### src/rtl/bs_arbtr_mb.sv
// Multi-bus packet arbiter: per bus, pick one pending driver, pop its head
// packet, then push it to the addressed driver or broadcast it to all others.
// Undeliverable packets (bad or self destination) are counted per bus.
module bs_arbtr_mb #(
  parameter int          bits      = 1,
  parameter int          drvrs     = 4,
  parameter int          pckg_sz   = 16,
  parameter logic [7:0]  broadcast = 8'hFF,
  parameter int          mode      = 0
) (
  input  logic                             clk,
  input  logic                             reset,
  input  logic [bits*drvrs-1:0]            pndng,
  input  logic [bits*drvrs*pckg_sz-1:0]    D_pop,
  output logic [bits*drvrs-1:0]            pop,
  output logic [bits*drvrs-1:0]            push,
  output logic [bits*pckg_sz-1:0]          D_push,
  output logic [bits-1:0]                  busy,
  output logic [bits*16-1:0]               drop_cnt
);

  localparam int IW = $clog2(drvrs);

  typedef enum logic [1:0] {IDLE, GRANT, XFER} state_t;

  for (genvar gi = 0; gi < bits; gi++) begin : g_bus
    state_t               state_q, state_d;
    logic [drvrs-1:0]     req;
    logic [drvrs-1:0]     pop_q, pop_d;
    logic [drvrs-1:0]     push_q, push_d;
    logic [pckg_sz-1:0]   pkt;
    logic [pckg_sz-1:0]   dpush_q, dpush_d;
    logic [7:0]           dest;
    logic                 busy_q, busy_d;
    logic [15:0]          drop_q, drop_d;
    logic [IW-1:0]        last_q, last_d;
    logic [IW-1:0]        win_q, win_d;
    logic [IW-1:0]        sel;
    logic                 found;

    assign req  = pndng[gi*drvrs +: drvrs];
    assign pkt  = D_pop[(gi*drvrs + int'(win_q))*pckg_sz +: pckg_sz];
    assign dest = pkt[pckg_sz-1 -: 8];

    // Winner selection: rotating scan after last grant, or lowest index.
    always_comb begin
      sel   = '0;
      found = 1'b0;
      if (mode == 0) begin
        for (int i = 1; i <= drvrs; i++) begin
          if (!found && req[(int'(last_q) + i) % drvrs]) begin
            found = 1'b1;
            sel   = IW'((int'(last_q) + i) % drvrs);
          end
        end
      end else begin
        for (int i = 0; i < drvrs; i++) begin
          if (!found && req[i]) begin
            found = 1'b1;
            sel   = IW'(i);
          end
        end
      end
    end

    // Next-state and registered-output computation for this bus.
    always_comb begin
      state_d = state_q;
      pop_d   = '0;
      push_d  = '0;
      busy_d  = busy_q;
      dpush_d = dpush_q;
      drop_d  = drop_q;
      last_d  = last_q;
      win_d   = win_q;
      case (state_q)
        IDLE: begin
          busy_d = 1'b0;
          if (|req) begin
            win_d      = sel;
            pop_d[sel] = 1'b1;
            busy_d     = 1'b1;
            state_d    = GRANT;
          end
        end
        GRANT: begin
          dpush_d = pkt;
          if (mode == 0) last_d = win_q;
          busy_d  = 1'b1;
          state_d = XFER;
          // Broadcast is checked first so it wins even if it aliases a driver ID.
          if (dest == broadcast) begin
            push_d        = '1;
            push_d[win_q] = 1'b0;
          end else if (int'(dest) < drvrs && int'(dest) != int'(win_q)) begin
            push_d[dest[IW-1:0]] = 1'b1;
          end else if (drop_q != 16'hFFFF) begin
            drop_d = drop_q + 16'd1;
          end
        end
        XFER: begin
          busy_d  = 1'b0;
          state_d = IDLE;
        end
        default: begin
          busy_d  = 1'b0;
          state_d = IDLE;
        end
      endcase
    end

    // State and output registers; reset is asynchronous.
    always_ff @(posedge clk or posedge reset) begin
      if (reset) begin
        state_q <= IDLE;
        pop_q   <= '0;
        push_q  <= '0;
        dpush_q <= '0;
        busy_q  <= 1'b0;
        drop_q  <= '0;
        last_q  <= IW'(drvrs - 1);
        win_q   <= '0;
      end else begin
        state_q <= state_d;
        pop_q   <= pop_d;
        push_q  <= push_d;
        dpush_q <= dpush_d;
        busy_q  <= busy_d;
        drop_q  <= drop_d;
        last_q  <= last_d;
        win_q   <= win_d;
      end
    end

    assign pop[gi*drvrs +: drvrs]        = pop_q;
    assign push[gi*drvrs +: drvrs]       = push_q;
    assign D_push[gi*pckg_sz +: pckg_sz] = dpush_q;
    assign busy[gi]                      = busy_q;
    assign drop_cnt[gi*16 +: 16]         = drop_q;
  end

endmodule

### config.mk
export PLATFORM = ihp-sg13g2
export DESIGN_NAME = bs_arbtr_mb
export DESIGN_NICKNAME = d
export VERILOG_FILES = /design/src/rtl/bs_arbtr_mb.sv
export SDC_FILE = /design/constraint.sdc
export NUM_CORES = 1
export LEC_CHECK = 0
export BUFFER_PORTS_ARGS = -buffer_cell sg13g2_buf_2
export CAP_MARGIN = 10
export CORE_ASPECT_RATIO = 1.1
export CORE_MARGIN = 22
export CORE_UTILIZATION = 54
export DETAILED_ROUTE_END_ITERATION = 7
export GPL_TIMING_DRIVEN = 0
export PLACE_DENSITY = 0.88
export SYNTH_ARGS = -nofsm -noshare
export SYNTH_HDL_FRONTEND = slang
export SYNTH_SLANG_ARGS = --single-unit
### constraint.sdc
create_clock -name clk -period 3.3 [get_ports clk]
set_input_delay 0.66 -clock clk [delete_from_list [all_inputs] [get_ports clk]]
set_output_delay 0.66 -clock clk [all_outputs]
set_load 0.05 [all_outputs]
### ihp-sg13g2_excerpts/config.mk
# Excerpt of ihp-sg13g2/config.mk
# The design's config.mk overrides what is set with ?=.
export DONT_USE_CELLS += \
sg13g2_lgcp_1 \
sg13g2_sighold \
sg13g2_slgcp_1 \
sg13g2_dfrbp_2
export IO_PLACER_V ?= Metal2
export IO_PLACER_H ?= Metal3
export MIN_ROUTING_LAYER    ?= Metal2
export MAX_ROUTING_LAYER    ?= Metal5
### ihp-sg13g2_excerpts/tech.lef
# Excerpt of ihp-sg13g2/lef/sg13g2_tech.lef
LAYER Metal2
  TYPE ROUTING ;
  DIRECTION VERTICAL ;
  PITCH 0.48 ;
  WIDTH 0.20 ;
END Metal2
LAYER Metal3
  TYPE ROUTING ;
  DIRECTION HORIZONTAL ;
  PITCH 0.42 ;
  WIDTH 0.20 ;
END Metal3
LAYER Metal4
  TYPE ROUTING ;
  DIRECTION VERTICAL ;
  PITCH 0.48 ;
  WIDTH 0.20 ;
END Metal4
LAYER Metal5
  TYPE ROUTING ;
  DIRECTION HORIZONTAL ;
  PITCH 0.42 ;
  WIDTH 0.20 ;
END Metal5
# Excerpt of ihp-sg13g2/lef/sg13g2_stdcell.lef
SITE CoreSite
  CLASS CORE ;
  SIZE 0.48 BY 3.78 ;
END CoreSite
### ihp-sg13g2_excerpts/setRC.tcl
# Excerpt of ihp-sg13g2/setRC.tcl
# Resistance in kohm and capacitance in pF, per um of wire. Final timing uses extracted values instead.
set_layer_rc -layer Metal2 -resistance 2.53519E-03 -capacitance 1.69121E-04
set_layer_rc -layer Metal3 -resistance 1.54329E-03 -capacitance 1.82832E-04
set_layer_rc -layer Metal4 -resistance 6.31424E-04 -capacitance 1.66454E-04
set_layer_rc -layer Metal5 -resistance 6.84051E-04 -capacitance 8.57431E-05
set_wire_rc -signal -resistance 2.07259E-03 -capacitance 1.73072E-04
set_wire_rc -clock -resistance 2.48603E-03 -capacitance 1.44812E-04
### ihp-sg13g2_excerpts/cells.lib
/* Excerpt of the cell library that the flow read, with its values unchanged. It holds, for a
   selection of cell families, the type with the most total area after synthesis of run 1. It also
   covers part of the worst setup path after layout of run 1. Delay tables are given for some arcs
   of that path, cut to the rows and columns near its slews and loads. Of an arc's conditions, only
   those that set its delay on the path are kept. Other cells, attributes and tables are omitted. */
/* ihp-sg13g2/lib/sg13g2_stdcell_typ_1p20V_25C.lib */
library (sg13g2_stdcell_typ_1p20V_25C) {
  delay_model : table_lookup;
  capacitive_load_unit (1,pf);
  leakage_power_unit : "1pW";
  time_unit : "1ns";
  voltage_unit : "1V";
  nom_temperature : 25;
  nom_voltage : 1.2;
  operating_conditions (sg13g2_stdcell_typ_1p20V_25C) {
    process : 1;
    temperature : 25;
    voltage : 1.2;
  }
  lu_table_template (TIMING_DELAY_7x7ds1) {
    variable_1 : input_net_transition;
    variable_2 : total_output_net_capacitance;
  }
  cell (sg13g2_a21oi_1) {
    area : 9.072;
    pin (Y) {
      direction : "output";
      function : "!((A1*A2)+B1)";
      timing () {
        related_pin : "A2";
        timing_sense : negative_unate;
        timing_type : combinational;
        cell_rise (TIMING_DELAY_7x7ds1) {
          index_1 ("0.0186, 0.0966, 0.174");
          index_2 ("0.001, 0.0234");
          values ( \
            "0.0549455, 0.186451", \
            "0.0831245, 0.219637", \
            "0.100136, 0.247476" \
          );
        }
      }
    }
    pin (A1) {
      direction : "input";
      capacitance : 0.00301392;
      rise_capacitance : 0.00298592;
      fall_capacitance : 0.00304192;
    }
    pin (A2) {
      direction : "input";
      capacitance : 0.00304949;
      rise_capacitance : 0.00309582;
      fall_capacitance : 0.00300316;
    }
    pin (B1) {
      direction : "input";
      capacitance : 0.00287829;
      rise_capacitance : 0.0029488;
      fall_capacitance : 0.00280779;
    }
  }
  cell (sg13g2_buf_4) {
    area : 14.5152;
    pin (X) {
      direction : "output";
      function : "A";
      timing () {
        related_pin : "A";
        timing_sense : positive_unate;
        timing_type : combinational;
        cell_rise (TIMING_DELAY_7x7ds1) {
          index_1 ("0.0186, 0.0966, 0.174, 0.3294");
          index_2 ("0.001, 0.0936, 0.156");
          values ( \
            "0.0708627, 0.146472, 0.190494", \
            "0.112562, 0.189354, 0.233147", \
            "0.142069, 0.221334, 0.264958", \
            "0.186016, 0.270647, 0.313167" \
          );
        }
      }
    }
    pin (A) {
      direction : "input";
      capacitance : 0.00370215;
      rise_capacitance : 0.0038592;
      fall_capacitance : 0.00354511;
    }
  }
  cell (sg13g2_dfrbpq_1) {
    area : 48.9888;
    cell_leakage_power : 510.516;
    pin (Q) {
      direction : "output";
      function : "IQ";
    }
    pin (CLK) {
      direction : "input";
      capacitance : 0.00276968;
      rise_capacitance : 0.00296935;
      fall_capacitance : 0.00253673;
    }
    pin (D) {
      direction : "input";
      capacitance : 0.00141962;
      rise_capacitance : 0.00140953;
      fall_capacitance : 0.00142972;
    }
    pin (RESET_B) {
      direction : "input";
      capacitance : 0.00508666;
      rise_capacitance : 0.00509659;
      fall_capacitance : 0.00507838;
    }
    ff (IQ,IQN) {
      clear : "RESET_B'";
      clocked_on : "CLK";
      next_state : "D";
    }
  }
  cell (sg13g2_mux4_1) {
    area : 38.1024;
    cell_leakage_power : 464.975;
    pin (X) {
      direction : "output";
      function : "(A0*(!S0*!S1))+(A1*(S0*!S1))+(A2*(!S0*S1))+(A3*(S0*S1))";
      timing () {
        related_pin : "S0";
        timing_sense : negative_unate;
        timing_type : combinational;
        when : "(A2 * !A3 * S1)";
        cell_fall (TIMING_DELAY_7x7ds1) {
          index_1 ("0.0966, 0.174, 0.3294, 0.6408");
          index_2 ("0.001, 0.0234");
          values ( \
            "0.234428, 0.315231", \
            "0.259685, 0.3404", \
            "0.296848, 0.377372", \
            "0.352369, 0.433161" \
          );
        }
      }
    }
    pin (A0) {
      direction : "input";
      capacitance : 0.0027824;
      rise_capacitance : 0.00282588;
      fall_capacitance : 0.00273892;
    }
    pin (A1) {
      direction : "input";
      capacitance : 0.00275974;
      rise_capacitance : 0.00280055;
      fall_capacitance : 0.00271894;
    }
    pin (A2) {
      direction : "input";
      capacitance : 0.00278105;
      rise_capacitance : 0.0028228;
      fall_capacitance : 0.0027393;
    }
    pin (A3) {
      direction : "input";
      capacitance : 0.00284281;
      rise_capacitance : 0.00288339;
      fall_capacitance : 0.00280222;
    }
    pin (S0) {
      direction : "input";
      capacitance : 0.00824878;
      rise_capacitance : 0.00983066;
      fall_capacitance : 0.0066669;
    }
    pin (S1) {
      direction : "input";
      capacitance : 0.00501805;
      rise_capacitance : 0.0050733;
      fall_capacitance : 0.0049628;
    }
  }
  cell (sg13g2_nand3b_1) {
    area : 12.7008;
    pin (Y) {
      direction : "output";
      function : "!(!A_N*B*C)";
      timing () {
        related_pin : "C";
        timing_sense : negative_unate;
        timing_type : combinational;
        cell_fall (TIMING_DELAY_7x7ds1) {
          index_1 ("0.174, 0.3294");
          index_2 ("0.001, 0.0234");
          values ( \
            "0.10193, 0.253028", \
            "0.125252, 0.297875" \
          );
        }
      }
    }
    pin (A_N) {
      direction : "input";
      capacitance : 0.00222256;
      rise_capacitance : 0.00225252;
      fall_capacitance : 0.00219259;
    }
    pin (B) {
      direction : "input";
      capacitance : 0.00297309;
      rise_capacitance : 0.00307879;
      fall_capacitance : 0.00286738;
    }
    pin (C) {
      direction : "input";
      capacitance : 0.00298984;
      rise_capacitance : 0.00311115;
      fall_capacitance : 0.00286853;
    }
  }
  cell (sg13g2_nor4_2) {
    area : 21.7728;
    pin (Y) {
      direction : "output";
      function : "!(A+B+C+D)";
      timing () {
        related_pin : "D";
        timing_sense : negative_unate;
        timing_type : combinational;
        cell_rise (TIMING_DELAY_7x7ds1) {
          index_1 ("0.0186, 0.0966, 0.174");
          index_2 ("0.001, 0.0468");
          values ( \
            "0.0622659, 0.339914", \
            "0.0865372, 0.365531", \
            "0.10441, 0.392836" \
          );
        }
      }
    }
    pin (A) {
      direction : "input";
      capacitance : 0.00575888;
      rise_capacitance : 0.00569235;
      fall_capacitance : 0.0058254;
    }
    pin (B) {
      direction : "input";
      capacitance : 0.00571716;
      rise_capacitance : 0.00569981;
      fall_capacitance : 0.0057345;
    }
    pin (C) {
      direction : "input";
      capacitance : 0.00567206;
      rise_capacitance : 0.00570015;
      fall_capacitance : 0.00564397;
    }
    pin (D) {
      direction : "input";
      capacitance : 0.00553397;
      rise_capacitance : 0.00571868;
      fall_capacitance : 0.00534926;
    }
  }
  cell (sg13g2_o21ai_1) {
    area : 9.072;
    cell_leakage_power : 126.64;
    pin (Y) {
      direction : "output";
      function : "!((A1+A2)*B1)";
    }
    pin (A1) {
      direction : "input";
      capacitance : 0.00337155;
      rise_capacitance : 0.00346418;
      fall_capacitance : 0.00327892;
    }
    pin (A2) {
      direction : "input";
      capacitance : 0.0033406;
      rise_capacitance : 0.00352754;
      fall_capacitance : 0.00315366;
    }
    pin (B1) {
      direction : "input";
      capacitance : 0.00320963;
      rise_capacitance : 0.00329962;
      fall_capacitance : 0.00311964;
    }
  }
  cell (sg13g2_or4_1) {
    area : 14.5152;
    pin (X) {
      direction : "output";
      function : "(A+B+C+D)";
      timing () {
        related_pin : "B";
        timing_sense : positive_unate;
        timing_type : combinational;
        cell_fall (TIMING_DELAY_7x7ds1) {
          index_1 ("0.0186, 0.0966");
          index_2 ("0.001, 0.0234");
          values ( \
            "0.181325, 0.268258", \
            "0.207851, 0.294941" \
          );
        }
      }
    }
    pin (A) {
      direction : "input";
      capacitance : 0.00258785;
      rise_capacitance : 0.00260102;
      fall_capacitance : 0.00257468;
    }
    pin (B) {
      direction : "input";
      capacitance : 0.00249715;
      rise_capacitance : 0.00253225;
      fall_capacitance : 0.00246206;
    }
    pin (C) {
      direction : "input";
      capacitance : 0.00246439;
      rise_capacitance : 0.00251537;
      fall_capacitance : 0.00241342;
    }
    pin (D) {
      direction : "input";
      capacitance : 0.00238229;
      rise_capacitance : 0.00248657;
      fall_capacitance : 0.00227801;
    }
  }
  cell (sg13g2_xor2_1) {
    area : 14.5152;
    cell_leakage_power : 184.817;
    pin (X) {
      direction : "output";
      function : "(A^B)";
    }
    pin (A) {
      direction : "input";
      capacitance : 0.00574527;
      rise_capacitance : 0.00581365;
      fall_capacitance : 0.00567688;
    }
    pin (B) {
      direction : "input";
      capacitance : 0.00513561;
      rise_capacitance : 0.00521677;
      fall_capacitance : 0.00505445;
    }
  }
}
# == Yosys cells after proc, flatten, opt, wreduce, memory -nomap -nowiden ==
# Cells that the tools add are included.
# op_classes
addsub,5
mul,0
n_div,0
order_cmp,11
eq_ne,5
n_shift,1
muxes,34
bitwise_logic,7
reduce_logical,18
# op_table
operator,n
$shiftx A64 B7 Y16,1
$mux W4,5
$add A16 B1 Y16 const B,1
$lt A3 B4 Y1 const B,4
$ne A16 B16 Y1 const B,1
$mux W1,15
$mux W2,5
$lt A2 B3 Y1 const B,3
$bmux W1 S2,4
$eq A8 B8 Y1 const B,1
$lt A8 B3 Y1 const B,1
$ne A8 B3 Y1,1
$reduce_or A2 Y1,4
$logic_and A1 B1 Y1,7
$demux W1 S2,3
$ge A2 B1 Y1 const B,3
$add A2 B1 Y2 const B,2
$add A2 B2 Y2 const B,2
$and A1 B1 Y1 const A,4
$not A4 Y4,1
$pmux W2 S2,1
$reduce_and A4 Y1,1
$reduce_or A4 Y1,1
$logic_not A1 Y1,3
other kinds (6),7
# totals
regBits,47
latch_bits,0
ram_bits,0
mem_bits_ro,0
word_cells,89
mem_count,0

# == Depth between registers and ports, before layout ==
# Gate-level depths: netlist of run 1.
# logic_depth
word_depth,22
mapped_depth,8
ltp_nobuf,5

# == Worst setup path before layout of run 1 ==
# No wires, ideal clock.
# synth_path
kind,input -> register
start,input D_pop[41]
end,register g_bus[0].drop_q[6] (netlist: drop_cnt[6])
setup_ps,132
arrival_time_ps,1579
slack_ps,1589
path_stages,6
n_path_buf,1
path_cell_list,mux4_1 -> nand4_1 -> o21ai_1 -> buf_8 -> nor4_1 -> xor2_1
# synth_via
elab_chain_cells,5
word_cells_on_any_way,8
cone_classes,order compare (1); eq/ne (2); shift (1); bitwise (2); reduce/logical (2)
# synth_lines
item,line_no,text
from (decl),14,"input logic [bits*drvrs*pckg_sz-1:0] D_pop,"
$shiftx A64 B7 Y16 *,42,assign pkt = D_pop[(gi*drvrs + int'(win_q))*pckg_sz +: pckg_sz];
$lt A8 B3 Y1 / $ne A8 B3 Y1 (equally long branches),95,end else if (int'(dest) < drvrs && int'(dest) != int'(win_q)) begin
$logic_and A1 B1 Y1,95,
$not A1 Y1 (no line),n/a,
$reduce_and A4 Y1 (no line) *,n/a,
to (signal assigned),129,drop_q <= drop_d;
to (decl),35,"logic [15:0] drop_q, drop_d;"
# Mark *: on every way between the ends. The rest lies on a longest branch, timed or not.
# A chain may end at the register's enable or synchronous reset.

# == Final worst setup path of run 1 ==
# layout_path
start,register g_bus[0].win_q[1]
end,register g_bus[0].push_q[1] (netlist: push[1])
# layout_via
elab_chain_cells,8
word_cells_on_any_way,19
cone_classes,order compare (5); eq/ne (2); shift (1); mux (7); bitwise (1); reduce/logical (3)
# layout_lines
item,line_no,text
from (decl),37,"logic [IW-1:0] win_q, win_d;"
from (signal assigned),131,win_q <= win_d;
$shiftx A64 B7 Y16,42,
$lt A2 B3 Y1 (not written as such) / $ge A2 B1 Y1 (equally long branches),96,push_d[dest[IW-1:0]] = 1'b1;
$logic_and A1 B1 Y1 (not written as such),96,
$mux W1 (not written as such),96,
$demux W1 S2,96,
$mux W4,95,
$mux W4 *,92,if (dest == broadcast) begin
$mux W4 *,76,case (state_q)
named net g_bus[0].push_d[1],30,"logic [drvrs-1:0] push_q, push_d;"
to (signal assigned),126,push_q <= push_d;
to (decl),30,
# Mark *: on every way through the listed nets, which the timed path passes. The rest lies on a longest branch.

# == Use of the excerpt's cells after synthesis of run 1 ==
# synth_cells_by_type
cell_type,n,area_um2
dfrbpq_1,47,2302.5
mux4_1,17,647.7
xor2_1,10,145.2
o21ai_1,13,117.9
a21oi_1,7,63.5
nor4_2,2,43.5
or4_1,3,43.5
buf_4,2,29.0
nand3b_1,2,25.4
other types (21),103,1150.3
total,206,4568.6

# == Cell delays on the worst setup path of the routed design of run 1 ==
# With extracted wires. A load is pins plus wire; the timer also models wire resistance, so a delay can differ from the table's value at that load.
# layout_path_start
kind,register -> register
launch_clock_arrival_ns,0.2271
# layout_arcs
cell_type,arc,edge_in_out,wire_delay_in_ns,input_slew_ns,output_load_pF,cell_delay_ns,t_out_ns
dfrbpq_1,CLK -> Q,rise -> rise,0.0000,0.0436,0.0342,0.2637,0.4908
buf_16,A -> X,rise -> rise,0.0003,0.1441,0.0374,0.1159,0.6070
buf_1,A -> X,rise -> rise,0.0003,0.0288,0.0762,0.2655,0.8728
mux4_1,S0 -> X,rise -> fall,0.0027,0.3136,0.0161,0.3471,1.2226
or4_1,B -> X,fall -> fall,0.0002,0.0839,0.0072,0.2274,1.4503
nor4_2,D -> Y,fall -> rise,0.0001,0.0534,0.0140,0.1518,1.6022
buf_4,A -> X,rise -> rise,0.0002,0.1731,0.0114,0.1506,1.7529
buf_1,A -> X,rise -> rise,0.0001,0.0360,0.0429,0.1769,1.9299
buf_8,A -> X,rise -> rise,0.0007,0.1797,0.0152,0.1253,2.0559
buf_1,A -> X,rise -> rise,0.0002,0.0289,0.0442,0.1774,2.2335
nand3b_1,C -> Y,rise -> fall,0.0009,0.1848,0.0043,0.1260,2.3604
a21oi_1,A2 -> Y,fall -> rise,0.0000,0.0733,0.0034,0.0889,2.4493
# layout_capture
arrival_time_ns,2.4493
required_time_ns,3.4042
slack_ns,0.9548

==> results.py, run 1 <==
metrics = {
    "status": {
        "outcome": "completed",
    },
    "sta": {
        "relSlewSlack_pct": 82.9,
        "fin_ws_ps": 955,
        "final_max_slew_viol_count": 0,
        "min_period_over_period_pct": 71.1,
        "rsz0062_at_grt": "no",
        "tightest_slew_ps": 430,
        "drv_fanout": 0,
        "fin_worst_skew_ps": 6.50,
        "clock.fmax_ghz": 0.426,
        "fin_tns_setup_ps": 0,
        "finalSetupViolations": 0,
        "finalHoldViolations": 0,
        "min_period_ps": 2350,
    },
    "placement": {
        "hpwl_um": 8860,
        "port_buffers": 110,
        "place_congestion": 0.633,
        "place_area_um2": 5690,
        "place_ws_ps": 984,
    },
    "synthesis": {
        "synth_nets": 276,
        "ys_seq_area_share_pct": 50.4,
        "ys.flop_type": "dfrbpq_1",
        "ys_types": 30,
        "synthCells": 206,
        "synth_top_area_share_pct": 50.4,
        "synth.avg_cell_area_um2": 22.2,
        "yosys_warnings": 1,
        "syn_area_um2": 4570,
        "synth_seq_cells": 47,
        "synthTopCellsByArea": "dfrbpq_1 (50%), mux4_1 (14%), mux2_1 (7.1%)",
        "yosysTopAreaCell": "dfrbpq_1",
    },
    "drt": {
        "ant_nets": 0,
        "route.detailed.drc": 0,
        "finalWirelength_um": 10700,
        "highest_layer": "Metal5",
        "vias_per_cell": 6.07,
        "firstDrtPassIters": 4,
        "wl_metal3_um": 5260,
        "metal2Wirelength_um": 5260,
        "num_vias": 2082,
        "drt-initial-drc-count": 104,
        "wl_metal4_um": 178,
        "post_drt_wl_per_cell_um": 31.2,
    },
    "critical_path": {
        "crit_type": "flop to flop",
        "path_buf_inv": 6,
        "cp.depth": 11,
        "path_cells": "buf_16 -> buf_1 -> mux4_1 -> or4_1 -> nor4_2 -> buf_4 -> buf_1 -> buf_8 -> buf_1 -> nand3b_1 -> a21oi_1",
        "cpPeakStageDelay_ps": 350,
        "worstPathArrival_ps": 2450,
        "required_ps": 3400,
        "start_kind": "flop",
        "cpMostUsedCell": "buf_1",
        "cpLargestDelayFamily": "buffers and inverters",
        "crit_fanout": 8,
        "reg2reg_depth": 11,
        "crit_path_top_delay_cell": "mux4_1",
        "end_kind": "flop",
    },
    "floorplan": {
        "fp.coreArea_um2": 8260,
        "die_area_um2": 18500,
        "die_h_um": 140,
        "initial_core_util_pct": 55.3,
        "std_cell_rows": 25,
        "io_pins": 111,
        "tap_cells": 0,
        "fp.dieW_um": 132,
    },
    "power": {
        "peakVddDrop_v": 0.00477,
        "swShare_pct": 32.5,
        "powerDensity_nw_per_um2": 416,
        "p_int_mw": 1.64,
        "clockPowerShare_pct": 9.0,
        "pwr-share-seq_pct": 46.2,
        "leakage_nw": 194,
        "p_comb_share_pct": 44.8,
        "switchingPower_mw": 0.786,
    },
    "cts": {
        "cts_tree": "done",
        "numCtsBuffers": 9,
        "hold_buffers": 0,
        "clk_pin_slew_worst_paths_ps": 50,
        "cts_resized": 0,
        "clkLatencyLatePin_ps": 230,
        "cts-root-buf": "buf_4",
        "cts_max_level": 3,
        "max-clock-path-buffers": 2,
        "clock_sinks": 47,
        "cts_setup_buffers": 0,
    },
    "global_route": {
        "grt_pass1_vias": 2210,
        "grt_overflow_total": 0,
        "antenna_found_initial": 0,
        "grt_pass1_wl_um": 15900,
        "track_usage_pct": 7.96,
        "grt_start_max_net_pins": 9,
    },
    "final_layout": {
        "fin_area_um2": 5830,
        "drive_gt1_share_pct": 36.7,
        "fin_nets": 414,
        "n_antenna_cell": 0,
        "area_growth_pct": 27.5,
    },
    "flow_run": {
        "cap_violations": 0,
    },
    "min_path": {
        "min_path_cells": 1,
        "worstHoldPathType": "flop to flop",
    },
}
[cells by family after synthesis]
family / Yosys count / share of synthesized area [%]
and+or+nand+nor: 68 / 14.8
DFF: 47 / 50.4
muxes: 35 / 21.3
AOI/OAI and AO/OA: 24 / 5.04
buffers and inverters: 20 / 4.61
xor gates and xnor gates: 12 / 3.81
[sequential cells by signal, indices dropped and copies added (netlist names)]
register       flops
push               4
D_push            16
g_bus.win_q        2
drop_cnt          16
pop                4
g_bus.state_q      2
busy               1
g_bus.last_q       2
[layer usage]
| layer | up-vias | GRT usage, % |
|---|---|---|
| Metal1 | 1095 | - |
| Metal2 | 957 | 19.3 |
| Metal3 | 28 | 13.3 |
| Metal4 | 2 | 0 |
| Metal5 | - | 0 |
[per-stage QoR]
stage                     utilization (%)  instances  total power, mW  hold slack, ps
after CTS                            70.6        343             2.44             294
final                                70.6        343             2.42             290
after global routing                 70.6        343             2.52             303
after detailed placement             68.9        333             2.22             281
after global placement               67.4        316             2.16             274
after floorplan                         -        206             1.92             293
[synth_stat cells, types with 6 or more instances]
cell type	instances
nor4_1	6
o21ai_1	13
inv_1	11
mux2_1	18
mux4_1	17
a21oi_1	7
nor3_1	12
nand3_1	6
xor2_1	10
dfrbpq_1	47
and2_1	7
nand2_1	9
[worst reg2reg max path, stage by stage, from the launching register on]
cell and delay [ps]:
dfrbpq_1 260, buf_16 120, buf_1 270, mux4_1 350
or4_1 230, nor4_2 150, buf_4 150, buf_1 180
buf_8 130, buf_1 180, nand3b_1 130, a21oi_1 90
[power by group through the flow]
stage                     Combinational, mW  Sequential (mW)  Clock [mW]
after global routing                   1.15             1.13       0.244
after floorplan                       0.558             1.36           0
after CTS                              1.09             1.12       0.224
final                                  1.09             1.12       0.217
after global placement                 1.04             1.12           0
after detailed placement               1.09             1.13           0
[final cells by class]
cell class	instances	area (µm²)
fill	369	2430
sequential	47	2300
multi-input combinational	139	2060
timing repair buffer	127	1120
buffer	9	151
clock buffer	9	131
inverter	11	59.9
clock inverter	1	5.44
[worst paths after layout]
check / from / endpoint / slack (ps)
min in group asynchronous: reset / push[2] / 810
max in group asynchronous: reset / D_push[2] / 1980
max reg2reg: g_bus[0].win_q[1] / push[1] / 950
max: g_bus[0].win_q[1] / push[1] / 950
min reg2reg: drop_cnt[4] / drop_cnt[4] / 290
min: drop_cnt[4] / drop_cnt[4] / 290
[layout by cell type (no fill, tap or decap), types with 6 or more instances in the layout]
cell type	count
nor3_1	12
nand2_1	9
nor4_1	6
mux2_1	18
dfrbpq_1	47
nand3_1	6
buf_2	110
a21oi_1	7
inv_1	12
o21ai_1	13
buf_4	11
xor2_1	10
buf_1	21
mux4_1	17
and2_1	7
Power figures use the tool's default switching activity.
==> run 2: changes to the inputs <==
- CORE_UTILIZATION: 54 -> 50
- PLACE_DENSITY: 0.88 -> 0.82
- clock period: 3.3 -> 2.18 ns (I/O delays scaled with it)
==> run 2 against run 1 <==
Compared with the run above: final cell count did not move; count of clock-buffer cells in the layout did not move; non-clock buffer count did not move; total power rose by 51%; critical path type unchanged.
==> results.py, run 2 (synthesis gave the netlist of run 1 again) <==
metrics = {
    "sta": {
        "final_max_slew_viol_count": 0,
        "relSlewSlack_pct": 83.6,
        "drv_fanout": 0,
        "min_period_over_period_pct": 93.6,
        "min_period_ps": 2040,
        "fin_worst_skew_ps": 3.66,
        "finalSetupViolations": 0,
        "whs_ps": 289,
        "rsz0062_at_grt": "no",
        "clock.fmax_ghz": 0.490,
        "finalHoldViolations": 0,
        "tightest_slew_ps": 411,
    },
    "cts": {
        "cts_max_level": 3,
        "cts-root-buf": "buf_4",
        "clock_sinks": 47,
        "max-clock-path-buffers": 2,
        "cts_tree": "done",
        "clk_pin_slew_worst_paths_ps": 40,
        "clkLatencyLatePin_ps": 230,
        "hold_buffers": 0,
        "numCtsBuffers": 9,
    },
    "global_route": {
        "grt_pass1_vias": 2181,
        "track_usage_pct": 7.51,
        "antenna_found_initial": 0,
        "grt_start_max_net_pins": 9,
        "grt_overflow_total": 0,
        "grt_pass1_wl_um": 15700,
    },
    "floorplan": {
        "fp.coreArea_um2": 8920,
        "std_cell_rows": 26,
        "fp.dieW_um": 135,
        "initial_core_util_pct": 51.2,
        "tap_cells": 0,
        "die_area_um2": 19500,
        "io_pins": 111,
        "die_h_um": 144,
    },
    "drt": {
        "ant_nets": 0,
        "post_drt_wl_per_cell_um": 31.2,
        "firstDrtPassIters": 4,
        "metal2Wirelength_um": 5120,
        "finalWirelength_um": 10700,
        "wl_metal3_um": 5220,
        "vias_per_cell": 6.01,
        "route.detailed.drc": 0,
        "num_vias": 2063,
        "drt-initial-drc-count": 170,
        "wl_metal4_um": 346,
    },
    "power": {
        "p_comb_share_pct": 44.8,
        "pwr-share-seq_pct": 46.2,
        "swShare_pct": 32.3,
        "switchingPower_mw": 1.18,
        "leakage_nw": 230,
        "clockPowerShare_pct": 9.0,
        "p_int_mw": 2.48,
        "peakVddDrop_v": 0.00277,
        "powerDensity_nw_per_um2": 628,
        "finalPower_mw": 3.66,
    },
    "min_path": {
        "worstHoldPathType": "flop to flop",
        "min_from": "drop_cnt[11]",
    },
    "critical_path": {
        "end_kind": "flop",
        "required_ps": 2280,
        "start_kind": "flop",
        "crit_type": "flop to flop",
        "worstReg2RegStart": "g_bus[0].win_q[1]",
        "worstPathArrival_ps": 2140,
        "cp-startpoint": "g_bus[0].win_q[1]",
        "rrSetupSlack_ps": 140,
        "crit_fanout": 8,
    },
    "final_layout": {
        "mostFrequentLayoutCells": "buf_2 (113), dfrbpq_1 (47), buf_1 (18), mux2_1 (18), mux4_1 (17)",
        "n_antenna_cell": 0,
        "drive_gt1_share_pct": 37.6,
        "final_common_cell": "buf_2",
        "area_growth_pct": 27.6,
        "fin_nets": 414,
    },
    "flow_run": {
        "cap_violations": 0,
    },
    "placement": {
        "place_congestion": 0.621,
        "hpwl_um": 8890,
        "port_buffers": 110,
    },
    "status": {
        "outcome": "completed",
    },
}
run 2: cell count changes in the layout (fill, tap and decap cells not counted):
| cell | previous run | this run |
|---|---|---|
| buf_1 | 21 | 18 |
| buf_2 | 110 | 113 |
run 2: per-layer routing:
| metal | vias up | share of wire [%] | GRT usage [%] |
|---|---|---|---|
| Metal5 | - | 0 | 0 |
| Metal4 | 0 | 3.2 | 0.0707 |
| Metal3 | 67 | 49 | 12.8 |
| Metal2 | 901 | 48 | 17.7 |
| Metal1 | 1095 | - | - |
run 2: worst paths after layout:
path                                     end  cells past startpoint
worst max-delay path             drop_cnt[6]                     10
worst min-delay path            drop_cnt[11]                      1
worst max register to register   drop_cnt[6]                     10
worst min register to register  drop_cnt[11]                      1
max in group asynchronous          D_push[5]                      5
min in group asynchronous        drop_cnt[9]                      3
run 2: power by group through the flow:
stage          Combinational, mW  Clock, mW  Sequential (mW)
2_1_floorplan              0.845          0             2.06
5_1_grt                     1.74      0.369             1.71
6_report                    1.64      0.329             1.69
3_5_place_dp                1.65          0             1.70
3_3_place_gp                1.58          0             1.70
4_1_cts                     1.65      0.341             1.69
run 2: timing repair:
action | CTS | global route
setup buffers | 0 | 1
gates resized for setup | 2 | 1
pin swaps | 0 | 1
setup endpoints to repair | 8 | 8
run 2: layout make-up:
class	count	area, µm²
repair buffers	127	1130
plain buffers	9	151
clock inverters	1	5.44
flip-flops and latches	47	2300
multi-input cells	139	2060
inverters	11	59.9
clock buffers	9	131
fillers	442	3080
run 2: stage by stage:
stage / cell area (µm²) / TNS (ps) / util, % / cells / worst slack, ps
2_1_floorplan: 4570 / 0 / - / 206 / 693
3_3_place_gp: 5570 / 0 / 62.4 / 316 / 373
3_5_place_dp: 5680 / -1060 / 63.7 / 332 / -146
4_1_cts: 5820 / 0 / 65.3 / 342 / 44.1
5_1_grt: 5830 / 0 / 65.4 / 343 / 3.63
6_report: 5830 / 0 / 65.4 / 343 / 140
run 2: worst max-delay path, stage by stage (launching register included):
cell	delay, ps
dfrbpq_1	260
buf_16	110
buf_2	180
mux4_1	210
buf_1	90
nand4_1	140
o21ai_1	380
buf_8	170
buf_1	160
nor4_1	100
xor2_1	110
